$ cat src/rtl/calc_pkg.sv
// rtl/calc_pkg.sv - shared types and constants for the calculator sequencer
package calc_pkg;

   localparam int unsigned CALC_IN_WIDTH  = 4;
   localparam int unsigned CALC_RES_WIDTH = 9;

   typedef enum logic [1:0] {
      OP_ADD = 2'd0,
      OP_SUB = 2'd1,
      OP_DIV = 2'd2,
      OP_MUL = 2'd3
   } op_t;

   typedef enum logic [1:0] {
      S_FIRST  = 2'd0,
      S_SECOND = 2'd1,
      S_OP     = 2'd2,
      S_BUSY   = 2'd3
   } state_t;

   localparam logic [2:0] LED_FIRST  = 3'b001;
   localparam logic [2:0] LED_SECOND = 3'b010;
   localparam logic [2:0] LED_OP     = 3'b100;

   // Operation keys ordered {mul, div, sub, plus}; plus wins when several fire together.
   function automatic op_t pick_op(input logic [3:0] op_acc);
      if (op_acc[0])      return OP_ADD;
      else if (op_acc[1]) return OP_SUB;
      else if (op_acc[2]) return OP_DIV;
      else                return OP_MUL;
   endfunction

endpackage

$ cat src/rtl/calc_sequencer_if.sv
// rtl/calc_sequencer_if.sv - operand/start/done handshake between sequencer and ALU
interface calc_sequencer_if #(
   parameter int unsigned IN_WIDTH  = calc_pkg::CALC_IN_WIDTH,
   parameter int unsigned RES_WIDTH = calc_pkg::CALC_RES_WIDTH
);
   import calc_pkg::*;

   logic [IN_WIDTH-1:0]  alu_a;
   logic [IN_WIDTH-1:0]  alu_b;
   op_t                  alu_op;
   logic                 alu_start;
   logic                 alu_done;
   logic [RES_WIDTH-1:0] alu_result;
   logic                 alu_div_zero;

   modport master (
      output alu_a, alu_b, alu_op, alu_start,
      input  alu_done, alu_result, alu_div_zero
   );

   modport slave (
      input  alu_a, alu_b, alu_op, alu_start,
      output alu_done, alu_result, alu_div_zero
   );

endinterface

$ cat src/rtl/key_conditioner.sv
// rtl/key_conditioner.sv - key sync, optional debounce (CALC_DEBOUNCE_EN) and rising-edge accept pulse
module key_conditioner #(
   parameter int unsigned DEBOUNCE_CYCLES = 10000
) (
   input  logic clk,
   input  logic rst,
   input  logic key_i,
   output logic accept_o
);

   logic sync1_q, sync2_q;
   logic stable;
   logic prev_q, accept_q;

   always_ff @(posedge clk) begin
      if (rst) begin
         sync1_q <= 1'b0;
         sync2_q <= 1'b0;
      end else begin
         sync1_q <= key_i;
         sync2_q <= sync1_q;
      end
   end

`ifdef CALC_DEBOUNCE_EN
   localparam int unsigned CNT_W = (DEBOUNCE_CYCLES > 1) ? $clog2(DEBOUNCE_CYCLES) : 1;
   localparam logic [CNT_W-1:0] CNT_LAST = CNT_W'(DEBOUNCE_CYCLES - 1);

   logic [CNT_W-1:0] cnt_q, cnt_d;
   logic             stable_q, stable_d;

   // Any sample matching the current stable level restarts the count, so short glitches die out.
   always_comb begin
      cnt_d    = '0;
      stable_d = stable_q;
      if (sync2_q != stable_q) begin
         if (cnt_q == CNT_LAST) stable_d = sync2_q;
         else                   cnt_d    = cnt_q + 1'b1;
      end
   end

   always_ff @(posedge clk) begin
      if (rst) begin
         cnt_q    <= '0;
         stable_q <= 1'b0;
      end else begin
         cnt_q    <= cnt_d;
         stable_q <= stable_d;
      end
   end

   assign stable = stable_q;
`else
   assign stable = sync2_q;
`endif

   always_ff @(posedge clk) begin
      if (rst) begin
         prev_q   <= 1'b0;
         accept_q <= 1'b0;
      end else begin
         prev_q   <= stable;
         accept_q <= stable & ~prev_q;
      end
   end

   assign accept_o = accept_q;

endmodule

$ cat src/rtl/calc_sequencer.sv
// rtl/calc_sequencer.sv - calculator key/operand/ALU sequencer; CALC_DEBOUNCE_EN enables key debounce
module calc_sequencer #(
   parameter int unsigned IN_WIDTH        = calc_pkg::CALC_IN_WIDTH,
   parameter int unsigned RES_WIDTH       = calc_pkg::CALC_RES_WIDTH,
   parameter int unsigned DEBOUNCE_CYCLES = 10000,
   parameter int unsigned ALU_TIMEOUT     = 64
) (
   input  logic                 clk,
   input  logic                 rst,
   input  logic [IN_WIDTH-1:0]  in_number,
   input  logic                 k_1,
   input  logic                 k_2,
   input  logic                 plus_key,
   input  logic                 substract_key,
   input  logic                 devide_key,
   input  logic                 multiply_key,
   calc_sequencer_if.master     alu,
   output logic [RES_WIDTH-1:0] result,
   output logic                 result_valid,
   output logic                 error,
   output logic [2:0]           led
);
   import calc_pkg::*;

   localparam int unsigned TMR_W = $clog2(ALU_TIMEOUT + 1);
   localparam logic [TMR_W-1:0] TMR_LAST = TMR_W'(ALU_TIMEOUT - 1);

   logic [5:0] key_raw, key_acc;

   assign key_raw = {multiply_key, devide_key, substract_key, plus_key, k_2, k_1};

   for (genvar i = 0; i < 6; i++) begin : g_key
`ifdef CALC_DEBOUNCE_EN
      key_conditioner #(.DEBOUNCE_CYCLES(DEBOUNCE_CYCLES)) u_cond (
`else
      key_conditioner u_cond (
`endif
         .clk      (clk),
         .rst      (rst),
         .key_i    (key_raw[i]),
         .accept_o (key_acc[i])
      );
   end

   state_t               state_q, state_d;
   logic [IN_WIDTH-1:0]  a_q, a_d, b_q, b_d;
   op_t                  op_q, op_d;
   logic                 start_q, start_d;
   logic [RES_WIDTH-1:0] result_q, result_d;
   logic                 valid_q, valid_d;
   logic                 error_q, error_d;
   logic [TMR_W-1:0]     tmr_q, tmr_d;

   always_ff @(posedge clk) begin
      if (rst) begin
         state_q  <= S_FIRST;
         a_q      <= '0;
         b_q      <= '0;
         op_q     <= OP_ADD;
         start_q  <= 1'b0;
         result_q <= '0;
         valid_q  <= 1'b0;
         error_q  <= 1'b0;
         tmr_q    <= '0;
      end else begin
         state_q  <= state_d;
         a_q      <= a_d;
         b_q      <= b_d;
         op_q     <= op_d;
         start_q  <= start_d;
         result_q <= result_d;
         valid_q  <= valid_d;
         error_q  <= error_d;
         tmr_q    <= tmr_d;
      end
   end

   // In BUSY every key accept is dropped; done is ignored in the start cycle itself.
   always_comb begin
      state_d  = state_q;
      a_d      = a_q;
      b_d      = b_q;
      op_d     = op_q;
      start_d  = 1'b0;
      result_d = result_q;
      valid_d  = 1'b0;
      error_d  = error_q;
      tmr_d    = tmr_q;
      case (state_q)
         S_BUSY: begin
            tmr_d = tmr_q + 1'b1;
            if (alu.alu_done && !start_q) begin
               result_d = alu.alu_result;
               error_d  = alu.alu_div_zero;
               valid_d  = 1'b1;
               state_d  = S_FIRST;
            end else if (tmr_q == TMR_LAST) begin
               result_d = '0;
               error_d  = 1'b1;
               valid_d  = 1'b1;
               state_d  = S_FIRST;
            end
         end
         default: begin
            if (key_acc[0]) begin
               a_d     = in_number;
               state_d = S_SECOND;
            end else if (key_acc[1]) begin
               b_d     = in_number;
               state_d = S_OP;
            end else if (state_q == S_OP && |key_acc[5:2]) begin
               op_d    = pick_op(key_acc[5:2]);
               start_d = 1'b1;
               tmr_d   = '0;
               state_d = S_BUSY;
            end
         end
      endcase
   end

   always_comb begin
      led = LED_FIRST;
      case (state_q)
         S_SECOND:     led = LED_SECOND;
         S_OP, S_BUSY: led = LED_OP;
         default:      led = LED_FIRST;
      endcase
   end

   assign alu.alu_a     = a_q;
   assign alu.alu_b     = b_q;
   assign alu.alu_op    = op_q;
   assign alu.alu_start = start_q;
   assign result        = result_q;
   assign result_valid  = valid_q;
   assign error         = error_q;

endmodule

$ cat src/flat_wrapper.sv
// flat-port wrapper written by rule: the top's interface ports become plain ports
module calc_sequencer_flat import calc_pkg::*;
#(
   parameter int unsigned IN_WIDTH        = calc_pkg::CALC_IN_WIDTH,
   parameter int unsigned RES_WIDTH       = calc_pkg::CALC_RES_WIDTH,
   parameter int unsigned DEBOUNCE_CYCLES = 10000,
   parameter int unsigned ALU_TIMEOUT     = 64
)
  (clk, rst, in_number, k_1, k_2, plus_key, substract_key, devide_key, multiply_key, result, result_valid, error, led, alu_alu_a, alu_alu_b, alu_alu_op, alu_alu_start, alu_alu_done, alu_alu_result, alu_alu_div_zero);
  calc_sequencer_if #(.IN_WIDTH(IN_WIDTH), .RES_WIDTH(RES_WIDTH)) alu_i ();
  input  logic clk;
  input  logic rst;
  input  logic [IN_WIDTH-1:0] in_number;
  input  logic k_1;
  input  logic k_2;
  input  logic plus_key;
  input  logic substract_key;
  input  logic devide_key;
  input  logic multiply_key;
  output logic [RES_WIDTH-1:0] result;
  output logic result_valid;
  output logic error;
  output logic [2:0] led;
  output wire logic [$bits(alu_i.alu_a)-1:0] alu_alu_a;
  output wire logic [$bits(alu_i.alu_b)-1:0] alu_alu_b;
  output wire logic [$bits(alu_i.alu_op)-1:0] alu_alu_op;
  output wire logic [$bits(alu_i.alu_start)-1:0] alu_alu_start;
  input wire logic [$bits(alu_i.alu_done)-1:0] alu_alu_done;
  input wire logic [$bits(alu_i.alu_result)-1:0] alu_alu_result;
  input wire logic [$bits(alu_i.alu_div_zero)-1:0] alu_alu_div_zero;
  assign alu_alu_a = alu_i.alu_a;
  assign alu_alu_b = alu_i.alu_b;
  assign alu_alu_op = alu_i.alu_op;
  assign alu_alu_start = alu_i.alu_start;
  assign alu_i.alu_done = alu_alu_done;
  assign alu_i.alu_result = alu_alu_result;
  assign alu_i.alu_div_zero = alu_alu_div_zero;
  calc_sequencer #(.IN_WIDTH(IN_WIDTH), .RES_WIDTH(RES_WIDTH), .DEBOUNCE_CYCLES(DEBOUNCE_CYCLES), .ALU_TIMEOUT(ALU_TIMEOUT)) u_core (.clk(clk), .rst(rst), .in_number(in_number), .k_1(k_1), .k_2(k_2), .plus_key(plus_key), .substract_key(substract_key), .devide_key(devide_key), .multiply_key(multiply_key), .alu(alu_i), .result(result), .result_valid(result_valid), .error(error), .led(led));
endmodule
$ cat config.mk
export PLATFORM = ihp-sg13g2
export DESIGN_NAME = calc_sequencer_flat
export DESIGN_NICKNAME = d
export VERILOG_FILES = /design/src/rtl/calc_pkg.sv /design/src/rtl/calc_sequencer_if.sv /design/src/rtl/key_conditioner.sv /design/src/rtl/calc_sequencer.sv /design/src/flat_wrapper.sv
export SDC_FILE = /design/constraint.sdc
export NUM_CORES = 1
export LEC_CHECK = 0
export BUFFER_PORTS_ARGS = -buffer_cell sg13g2_buf_4
export CAP_MARGIN = 20
export CORE_MARGIN = 18
export CORE_UTILIZATION = 58
export DETAILED_ROUTE_END_ITERATION = 10
export PLACE_DENSITY = 0.85
export SLEW_MARGIN = 10
export SYNTH_ARGS = -nofsm -noshare
export SYNTH_HDL_FRONTEND = slang
export SYNTH_SLANG_ARGS = --single-unit
export TNS_END_PERCENT = 1
$ cat constraint.sdc
create_clock -name clk -period 1.45 [get_ports clk]
set_input_delay 0.145 -clock clk [delete_from_list [all_inputs] [get_ports clk]]
set_output_delay 0.145 -clock clk [all_outputs]
set_load 0.01 [all_outputs]
# ---- After elaboration in Yosys (flattened, before gate mapping)
# Cells that the tools add are included.
dict set report totals {
  word_cells 93
  out_inout_bits 25
  in_bits 23
  regBits 55
}
dict set report classes {
  n_reduce_logical 16
  n_eq_ne 7
  mux 21
  add_sub_neg 1
  bitwise_logic 15
}
# operator n
set op_table {}
lappend op_table {{2-to-1 mux 7 bit} 4}
lappend op_table {{2-to-1 mux 9 bit} 2}
lappend op_table {{2-to-1 mux 2 bit} 8}
lappend op_table {{NOT 1 bit} 9}
lappend op_table {{OR reduction 4 bit} 2}
lappend op_table {{adder 7 x 1 -> 7 bit, second input constant} 1}
lappend op_table {{equality test 7 x 6 -> 1 bit, second input constant} 1}
lappend op_table {{AND 1 bit} 6}
lappend op_table {{2-to-1 mux 1 bit} 6}
lappend op_table {{one-hot mux 3 bit (2 select lines)} 1}
lappend op_table {{AND reduction 2 bit} 3}
lappend op_table {{AND reduction 3 bit} 2}
lappend op_table {{equality test 2 bit, second input constant} 2}
lappend op_table {{inequality test 2 x 1 -> 1 bit, second input constant} 2}
lappend op_table {{AND reduction 4 bit} 1}
lappend op_table {{nonzero test 2 bit} 2}
lappend op_table {{nonzero test 4 bit} 1}
lappend op_table {{OR reduction 2 bit} 2}
lappend op_table {{inequality test 3 x 1 -> 1 bit, second input constant} 1}
lappend op_table {{equality test 2 x 1 -> 1 bit, second input constant} 1}
lappend op_table {{logical AND 1 bit} 2}
lappend op_table {{zero test 1 bit} 1}

# ---- Longest topological paths before layout
# Gate-level depths: netlist of the first run.
dict set report depth {
  word_depth 6
  mapped_depth 6
  ltp_nobuf 4
}

# ---- Hierarchy
# A second synthesis of the first run with hierarchy kept.
dict set report hier_totals {
  hier_cells 208
  area_unflattened_um2 4202.1
}
# module area_each_um2 seq_area_each_um2 cells_each instances
set modules_own_cells {}
lappend modules_own_cells {calc_sequencer 2743.3 1518.7 154 1}
lappend modules_own_cells {key_conditioner 243.1 196.0 9 6}

# ---- Least setup slack after synthesis of the first run
# No wires, ideal clock.
dict set report synth_path {
  path_type {reg-to-reg}
  from {reg u_core.state_q[0]}
  to {reg u_core.result_q[0] (netlist: u_core.result[0])}
  setup_ns 0.119
  stages_incl_launch_ff 6
  period_less_slack_ns 0.995
  t_arrival_ns 0.876
  path_slack_ns 0.455
  path_cell_list {dfrbpq_1 buf_16 nand2_2 nor4_2 nor3_2 a21o_1}
}
dict set report synth_between {
  elab_chain_cells 2
}
# element line_no
set synth_lines {}
lappend synth_lines {{start: declaration} calc_sequencer.sv:45} ;# state_t state_q, state_d;
lappend synth_lines {{start signal: assignment} calc_sequencer.sv:66} ;# state_q <= state_d;
lappend synth_lines {{equality test 2 bit} calc_sequencer.sv:89} ;# case (state_q)
lappend synth_lines {{AND reduction 2 bit (no source line)} --}
lappend synth_lines {{end signal: assignment} calc_sequencer.sv:71} ;# result_q <= result_d;
lappend synth_lines {{end: declaration} calc_sequencer.sv:49} ;# logic [RES_WIDTH-1:0] result_q, result_d;
# Every way passes these cells.
# A chain may end at the register's enable or synchronous reset.

# ---- Final worst setup path of the first run
dict set report layout_path {
  from {reg u_core.state_q[0]}
  to {reg u_core.tmr_q[6]}
}
dict set report layout_between {
  elab_chain_cells 4
}
# element line_no
set layout_lines {}
lappend layout_lines {{equality test 2 bit} calc_sequencer.sv:111} ;# end else if (state_q == S_OP && |key_acc[5:2]) begin
lappend layout_lines {{logical AND 1 bit} calc_sequencer.sv:111}
lappend layout_lines {{nonzero test 2 bit (no source line)} --}
lappend layout_lines {{AND reduction 3 bit (no source line)} --}
lappend layout_lines {{end signal: assignment} calc_sequencer.sv:74} ;# tmr_q <= tmr_d;
lappend layout_lines {{end: declaration} calc_sequencer.sv:52} ;# logic [TMR_W-1:0] tmr_q, tmr_d;
# Several ways; a longest one is shown, not always the timed one.

==> results of run 1 <==
[worst paths after layout]
kind                            startpoint                              end  slack, ns  cells past startpoint
max reg2reg              u_core.state_q[0]                  u_core.tmr_q[6]       0.30                      5
min reg2reg  u_core.g_key[4].u_cond.prev_q  u_core.g_key[4].u_cond.accept_o       0.23                      1
min                             devide_key   u_core.g_key[4].u_cond.sync1_q       0.07                      2
max                      u_core.state_q[0]                  u_core.tmr_q[6]       0.30                      5
[cell usage after synthesis (2+ instances only)]
| cell type | count |
|---|---|
| a21oi_1 | 12 |
| mux2_1 | 8 |
| or3_1 | 2 |
| and2_1 | 14 |
| buf_2 | 2 |
| nor2b_1 | 32 |
| o21ai_1 | 6 |
| nand2_1 | 12 |
| buf_1 | 5 |
| nand3_1 | 9 |
| nor2_1 | 8 |
| a21o_1 | 9 |
| nand4_1 | 2 |
| inv_1 | 2 |
| dfrbpq_1 | 55 |
| and4_1 | 2 |
| nor3_2 | 3 |
| nor3_1 | 5 |
| nand2b_1 | 3 |
[registers in the layout, indices dropped and copies added, names as in the netlist, 2 cells and up]
signal                        flops
u_core.g_key.u_cond.prev_q        6
u_core.alu.alu_a                  4
u_core.tmr_q                      7
u_core.alu.alu_b                  4
u_core.g_key.u_cond.accept_o      6
u_core.state_q                    2
u_core.result                     9
u_core.g_key.u_cond.stable        6
u_core.alu.alu_op                 2
u_core.g_key.u_cond.sync1_q       6
[critical path, stage by stage (launching register included)]
cell	delay [ns]
dfrbpq_1	0.20
buf_1	0.17
and2_1	0.23
nand4_1	0.21
or2_1	0.15
a21oi_1	0.06
[final cells by class]
| cell class | count | area, um^2 |
|---|---|---|
| Timing Repair Buffer | 59 | 769.3 |
| Fill cell | 291 | 1655 |
| Multi-Input combinational cell | 134 | 1361 |
| Tie cell | 55 | 399.2 |
| Clock buffer | 9 | 130.6 |
| Clock inverter | 1 | 5.443 |
| Sequential cell | 55 | 2694 |
| Inverter | 2 | 10.89 |
[logic make-up after synthesis]
group / after synthesis / synth area share (%)
flip-flops: 55 / 64.57
multiplexers: 8 / 3.478
AO/OA/AOI/OAI: 29 / 7.260
AND/OR/NAND/NOR: 96 / 21.52
XOR/XNOR: 1 / 0.3478
other: 1 / 0.1739
buffers and inverters: 10 / 2.652
[per-stage QoR]
step | total power, mW | hold slack (ns) | instances
6_report | 2.760 | 0.06692 | 315
5_1_grt | 2.843 | 0.04040 | 315
4_1_cts | 2.775 | 0.05916 | 315
3_5_place_dp | 2.258 | 0.2221 | 305
3_3_place_gp | 2.254 | 0.2180 | 305
2_1_floorplan | 2.199 | 0.2144 | 254
[metal layers]
layer / vias up / GRT usage [%] / wire [um]
Metal1: 894 / - / -
Metal2: 637 / 16.71 / 3781
Metal3: 6 / 9.193 / 2430
Metal4: 0 / 0 / 19
Metal5: - / 0 / 0
[report_power, final]
part / internal, mW / switching (mW) / total (mW)
combinational: 0.0728 / 0.0683 / 0.141
sequential: 2.08 / 0.00748 / 2.09
clock: 0.231 / 0.298 / 0.530
[layout by cell type (no fill, tap or decap), drive strengths merged, types with 3 or more instances in the layout]
cell type | Yosys | final
o21ai | 6 | 6
nor2 | 8 | 8
inv | 2 | 3
nand3 | 9 | 9
mux2 | 8 | 8
and2 | 14 | 14
a21oi | 13 | 13
buf | 8 | 68
nand2b | 3 | 3
nor2b | 32 | 32
a21o | 9 | 9
dfrbpq | 55 | 55
nand2 | 13 | 13
nor3 | 8 | 8
tiehi | 1 | 55
==> flow_summary.toml, run 1 <==
[cts]
root_buffer = "buf_4"
ctsResizeCount = 0
cts_setup_buffers = 0
htreeDepth = 3
clk_latency_ns = 0.23
clkTransAtPathRegs_ns = 0.05
cts_sinks = 55
cts_inserted_buffers = 9
ctsLongestPathBuffers = 2
cts_hold_buf = 0
cts_tree = "done"

[die]
coreArea_um2 = 7025
num_tap_cells = 0
rows = 22
start_util_pct = 59.40
dieArea_um2 = 14600
io_pins = 48
dieHeight_um = 120.8
die_x_um = 120.8

[timing]
max-slew-margin-rel_pct = 89.06
max_freq_mhz = 870.9
tns_ns = 0
setup_viol = 0
grt_setup_unrepaired = "false"
skew_ns = 0.004888
drv_fanout = 0
post-route-period-util_pct = 79.19
finalHoldViolCount = 0
fin_crit_ns = 1.148
slew_viol_final = 0
timing.final.ws_setup_ns = 0.3017
tightest_slew_ns = 0.2742

[final_layout]
drive_above_1_share_pct = 19.68
final_cell_area_um2 = 5371
nets = 339
n_antenna_cell = 0
area_growth_pct = 28.70
post-route-util_pct = 76.45

[synthesis]
synth_seq_area_share_pct = 64.57
ys.flop_type = "dfrbpq_1"
syn_area_per_cell_um2 = 20.87
synth_area_leaders = "dfrbpq_1, nor2b_1, mux2_1, and2_1, a21o_1"
ys_warn_count = 1
synth_top_cell_by_area = "dfrbpq_1"
synth-seq-cells = 55
synth_top_area_share_pct = 64.57
synth_area_um2 = 4173
synthCells = 200
ys_types = 28

[drt]
avgRoutedWirePerCell_um = 19.78
drt_iter0_drc = 39
drt-total-wl_um = 6231
drc = 0
num_vias = 1537
ant_nets = 0
viasPerCell = 4.879
dr.pass1.iters = 4

[status]
outcome = "completed"

[critical_path]
critical_path_class = "register to register"
critPathMaxFanout = 8
startpoint_type = "register"
cp-end-kind = "register"
arrival_ns = 1.25
critPathRequiredTime_ns = 1.55

[power_and_ir_drop]
powerDensity_nw_per_um2 = 514.0
peakVddDrop_v = 0.01026
p_leak_nw = 138.2

[placement]
portBuffers = 47
dp.final_hpwl_um = 5033
place_congestion = 0.4750
place_ws_ns = 0.3281
place_area_um2 = 5235

[global_route]
grt_pass1_vias = 1630
grt.total_usage_pct = 6.250
grt_pass1_wl_um = 10090
grt_start_max_net_pins = 9
gr-total-overflow = 0
antenna_found_initial = 0

[flow_run]
cap_viol_max_count = 0

[hold_path]
hp-class = "primary input to register"
(Power assumes the default switching activity.)
==> inputs of run 2 (changes only) <==
CORE_UTILIZATION = 54   (was 58)
PLACE_DENSITY = 0.8   (was 0.85)
clock period = 1.1 ns   (was 1.45 ns; I/O delays follow)
==> run 2 against run 1 <==
Net effect: register-to-register slack worse by 0.24 ns; via count rose by 4.6%; setup slack worse by 0.24 ns; sequential power rose by 32%; die area up 5.2%; cell area rose by 1.8%; fmax up 10%; critical path depth stayed put; final cell count increased by 1.9%; critical endpoint is now u_core.state_q[0]; largest cell class unchanged; largest power group unchanged.
==> flow_summary.toml, run 2 (synthesis results as in run 1) <==
[global_route]
grt.total_usage_pct = 6.154
grt_start_max_net_pins = 9
grt_pass1_vias = 1657
antenna_found_initial = 0
gr-total-overflow = 0
grt_pass1_wl_um = 10420

[drt]
viasPerCell = 5.006
drt_iter0_drc = 105
drc = 0
num_vias = 1607
dr.pass1.iters = 4
wl_metal4_um = 115
metal3_length_um = 2443
dr.max_layer_used = "Metal4"
wl_metal2_um = 3911
ant_nets = 0
drt-total-wl_um = 6470
avgRoutedWirePerCell_um = 20.16

[timing]
drv_fanout = 0
max_freq_mhz = 960.5
setup_viol = 0
slew_viol_final = 0
tns_ns = 0
fin_crit_ns = 1.041
grt_setup_unrepaired = "true"
timing.final.ws_setup_ns = 0.05892
post-route-period-util_pct = 94.64
max-slew-margin-rel_pct = 92.72
tightest_slew_ns = 0.1824
skew_ns = 0.006096
finalHoldViolCount = 0

[critical_path]
slowest_delay_ns = 0.25
worstPathCellList = "nand2_1 -> nor4_2 -> buf_2 -> a21oi_2 -> mux2_1"
startpoint_type = "register"
crit_path_end = "u_core.state_q[0]"
critPathBufInv = 1
arrival_ns = 1.16
cp_slowest_cell = "dfrbpq_1"
cp-startpoint = "u_core.tmr_q[0]"
critPathRequiredTime_ns = 1.22
r2r_end = "u_core.state_q[0]"
rrSetupSlack_ns = 0.06
critPathMaxFanout = 7
critical_path_class = "register to register"
rr_startpoint = "u_core.tmr_q[0]"
cp-end-kind = "register"
ff2ff_path_depth = 5
cp.depth = 5
cp_top_family = "simple AND/OR/NAND/NOR gates"

[cts]
root_buffer = "buf_4"
cts_tree = "done"
clkTransAtPathRegs_ns = 0.05
cts_inserted_buffers = 9
ctsLongestPathBuffers = 2
htreeDepth = 3
cts_sinks = 55
clk_latency_ns = 0.24

[die]
start_util_pct = 54.95
die_x_um = 123.9
dieHeight_um = 123.9
rows = 23
dieArea_um2 = 15350
coreArea_um2 = 7595
io_pins = 48
num_tap_cells = 0

[status]
outcome = "completed"

[placement]
portBuffers = 47
dp.final_hpwl_um = 5027
dp.cells = 307
place_congestion = 0.4759
place_ws_ns = 0.04514

[final_layout]
nets = 345
drive_above_1_share_pct = 22.74
n_antenna_cell = 0
largest_reg_flops = 9
area_growth_pct = 31.00
fin_cells = 321
final_cell_mix = "buf_4, tiehi, dfrbpq_1"
mostFrequentLayoutCell = "buf_4"

[power_and_ir_drop]
p_leak_nw = 162.5
p_total_mw = 3.652
powerDensity_nw_per_um2 = 668.0
peakVddDrop_v = 0.006377

[flow_run]
cap_viol_max_count = 0

[hold_path]
hp-class = "primary input to register"
hold_start = "k_2"
run 2: worst register-to-register path, stage delays in order (launching register included):
cell and delay, ns:
dfrbpq_1 0.25, nand2_1 0.14, nor4_2 0.20, buf_2 0.14
a21oi_2 0.04, mux2_1 0.15
run 2: routing by layer:
layer / vias to the layer above / GRT usage (%)
Metal5: - / 0
Metal4: 0 / 0.1838
Metal3: 24 / 8.349
Metal2: 675 / 17.31
Metal1: 908 / -
run 2: layout make-up:
class	instances	area (um^2)
clock buffer	9	130.6
clock inverter	1	5.443
fill	361	2128
inverter	2	10.89
multi-input combinational	134	1363
sequential	55	2703
tie	55	399.2
timing repair buffer	65	854.6
run 2: power by group:
part           total [mW]  switching (mW)  internal (mW)
combinational       0.193          0.0892          0.104
clock               0.698           0.394          0.304
sequential           2.76          0.0135           2.75
total                3.65           0.497           3.16
run 2: worst min-delay path by stage:
stage	endpoint	slack (ns)	cells after the start
after detailed placement	u_core.g_key[3].u_cond.accept_o	0.22	1
after floorplan	u_core.g_key[0].u_cond.sync1_q	0.20	1
after CTS	u_core.g_key[5].u_cond.sync1_q	0.01	2
after global placement	u_core.g_key[1].u_cond.accept_o	0.22	1
after global routing	u_core.g_key[0].u_cond.sync1_q	0.003	2
final	u_core.g_key[1].u_cond.sync1_q	0.02	2
run 2: through the flow:
step / area [um^2] / utilization [%] / hold WS, ns
final: 5467 / 71.98 / 0.02284
after detailed placement: 5255 / 69.18 / 0.2174
after CTS: 5391 / 70.97 / 0.01438
after global placement: 5255 / 69.18 / 0.2170
after floorplan: 4565 / - / 0.2001
after global routing: 5467 / 71.98 / 0.003461
run 2: repair_timing:
action                     CTS  global route
gates resized for setup      0             9
hold buffers                 0             3
hold endpoints to repair     0             3
setup buffers                0             1
setup endpoints to repair    0            13
==> inputs of run 3 (changes only) <==
ABC_AREA = 1   (was not set)
CORE_UTILIZATION = 35   (was 54)
PLACE_DENSITY = 0.55   (was 0.8)
clock period = 1.24 ns   (was 1.1 ns; I/O delays follow)
==> run 3 against run 2 <==
Net effect: cell area is 0.73% lower; core utilization down 25 points; via count about the same; clock power shrank 10%; register-to-register slack better by 0.06 ns; routed wire length decreased by 4.6%; clock-buffer cell count unchanged; clock skew down 0.00058 ns; die area is 38% higher; setup slack improved by 0.064 ns; flip-flop and latch count stayed put; power fell by 11%.
==> flow_summary.toml, run 3 <==
[critical_path]
cpMostUsedCell = "nand2_2"
critical_path_class = "register to register"
cp_slowest_cell = "dfrbpq_1"
critPathMaxFanout = 7
worstPathCellList = "nand2_2 -> nor2_2 -> nand4_1 -> nand2_2 -> inv_2 -> buf_2 -> nand2_2 -> a21oi_2"
rrSetupSlack_ns = 0.12
critPathRequiredTime_ns = 1.35
arrival_ns = 1.22
startpoint_type = "register"
cp-end-kind = "register"
slowest_delay_ns = 0.24

[status]
outcome = "completed"

[synthesis]
yosysMostFrequentCell = "dfrbpq_1"
synthTopCellsByCount = "dfrbpq_1, inv_1, nand2_1"
synth_seq_area_share_pct = 64.37
ys_warn_count = 1
synth_area_leaders = "dfrbpq_1, nand2_1, a21oi_1, inv_1, nor2_1"
synthCells = 231
synth_area_um2 = 4186
ys_types = 21
synth_top_cell_by_area = "dfrbpq_1"
ys.flop_type = "dfrbpq_1"
synth-seq-cells = 55
syn_area_per_cell_um2 = 18.12
synth_top_area_share_pct = 64.37

[global_route]
grt_pass1_vias = 1687
grt.total_usage_pct = 4.234
grt_pass1_wl_um = 10040
grt_start_max_net_pins = 9
gr-total-overflow = 0
antenna_found_initial = 0

[timing]
finalHoldViolCount = 0
max-slew-margin-rel_pct = 89.84
fin_crit_ns = 1.117
slew_viol_final = 0
post-route-period-util_pct = 90.06
tightest_slew_ns = 0.2548
grt_setup_unrepaired = "false"
setup_viol = 0
drv_fanout = 0
skew_ns = 0.005517
max_freq_mhz = 895.5
tns_ns = 0

[die]
rows = 28
coreArea_um2 = 11530
io_pins = 48
dieHeight_um = 145.4
num_tap_cells = 0
die_x_um = 145.4
dieArea_um2 = 21130
start_util_pct = 36.30

[drt]
drt-total-wl_um = 6174
dr.pass1.iters = 4
drc = 0
avgRoutedWirePerCell_um = 17.74
drt_iter0_drc = 108
viasPerCell = 4.615
num_vias = 1606
ant_nets = 0

[cts]
htreeDepth = 3
ctsLongestPathBuffers = 2
cts_sinks = 55
ctsResizeCount = 0
cts_setup_buffers = 0
root_buffer = "buf_4"
clk_latency_ns = 0.23
clkTransAtPathRegs_ns = 0.05
cts_tree = "done"
cts_hold_buf = 0
cts_inserted_buffers = 9

[hold_path]
hp-class = "primary input to register"

[final_layout]
fill_cells = 673
mostFrequentLayoutCell = "buf_4"
drive_above_1_share_pct = 23.85
area_growth_pct = 29.65
register_area_um2 = 2694
n_antenna_cell = 0
nets = 372
largest_reg_flops = 9
multi_input_area_um2 = 1228
final_cell_mix = "buf_4, dfrbpq_1, tiehi"

[placement]
dp.final_hpwl_um = 4871
portBuffers = 47
place_congestion = 0.4799

[power_and_ir_drop]
powerDensity_nw_per_um2 = 600.3
p_leak_nw = 411.3
peakVddDrop_v = 0.007349
p_total_mw = 3.258

[flow_run]
cap_viol_max_count = 0
==> run 3: cell count changes after synthesis, moves of 9 or more <==
cell     change
a21o_1       -9
and2_1      -14
inv_1       +26
nand2_1     +16
nand2_2     +10
nor2_1      +12
nor2b_1     -16
==> run 3: kinds of logic (layout without fill, tap and decap cells) <==
family | after synthesis | after routing | synth area share (%)
flops | 55 | 55 | 64.37
compound gates | 43 | 43 | 10.66
other cells | 1 | 55 | 0.1734
buf+inv | 40 | 103 | 6.112
simple gates | 92 | 92 | 18.68
==> run 3: power breakdown <==
group / switching [mW] / internal [mW] / total (mW)
logic: 0.0866 / 0.0866 / 0.173
clock network: 0.355 / 0.270 / 0.626
registers: 0.0134 / 2.45 / 2.46
total: 0.455 / 2.80 / 3.26
==> run 3: critical path: cells and delay by family (launching register included) <==
| family | cells | cell delay [ns] |
|---|---|---|
| buffers and inverters | 2 | 0.20 |
| flip-flops | 1 | 0.24 |
| AO/OA/AOI/OAI | 1 | 0.05 |
| AND/OR/NAND/NOR | 5 | 0.49 |
==> run 3: final timing paths <==
kind | to | startpoint | cells after the start
min | u_core.g_key[0].u_cond.sync1_q | k_1 | 2
min reg2reg | u_core.g_key[2].u_cond.accept_o | u_core.g_key[2].u_cond.prev_q | 1
max reg2reg | u_core.result[6] | u_core.state_q[1] | 8
max | u_core.result[6] | u_core.state_q[1] | 8
==> run 3: final cells by class <==
class | count | share of cell area [%]
Clock buffer | 9 | 2.407
Multi-Input combinational cell | 135 | 22.63
Timing Repair Buffer | 62 | 14.64
Sequential cell | 55 | 49.65
Clock inverter | 1 | 0.1003
Tie cell | 55 | 7.355
Inverter | 31 | 3.210
==> run 3: per-layer routing <==
metal | routed length [um] | track usage, %
Metal5 | 0 | 0
Metal4 | 41 | 0
Metal2 | 3357 | 10.44
Metal3 | 2776 | 6.916
==> run 3: through the flow <==
step                      hold slack [ns]  area [um^2]  instances  worst slack [ns]  utilization (%)
after floorplan                    0.2141         4578        285            0.2213                -
after global placement             0.2255         5291        338            0.1598            45.88
after detailed placement           0.2241         5291        338            0.1418            45.88
after CTS                         0.02075         5427        348            0.1217            47.06
after global routing             0.009229         5427        348           0.01487            47.06
final                             0.03953         5427        348            0.1233            47.06
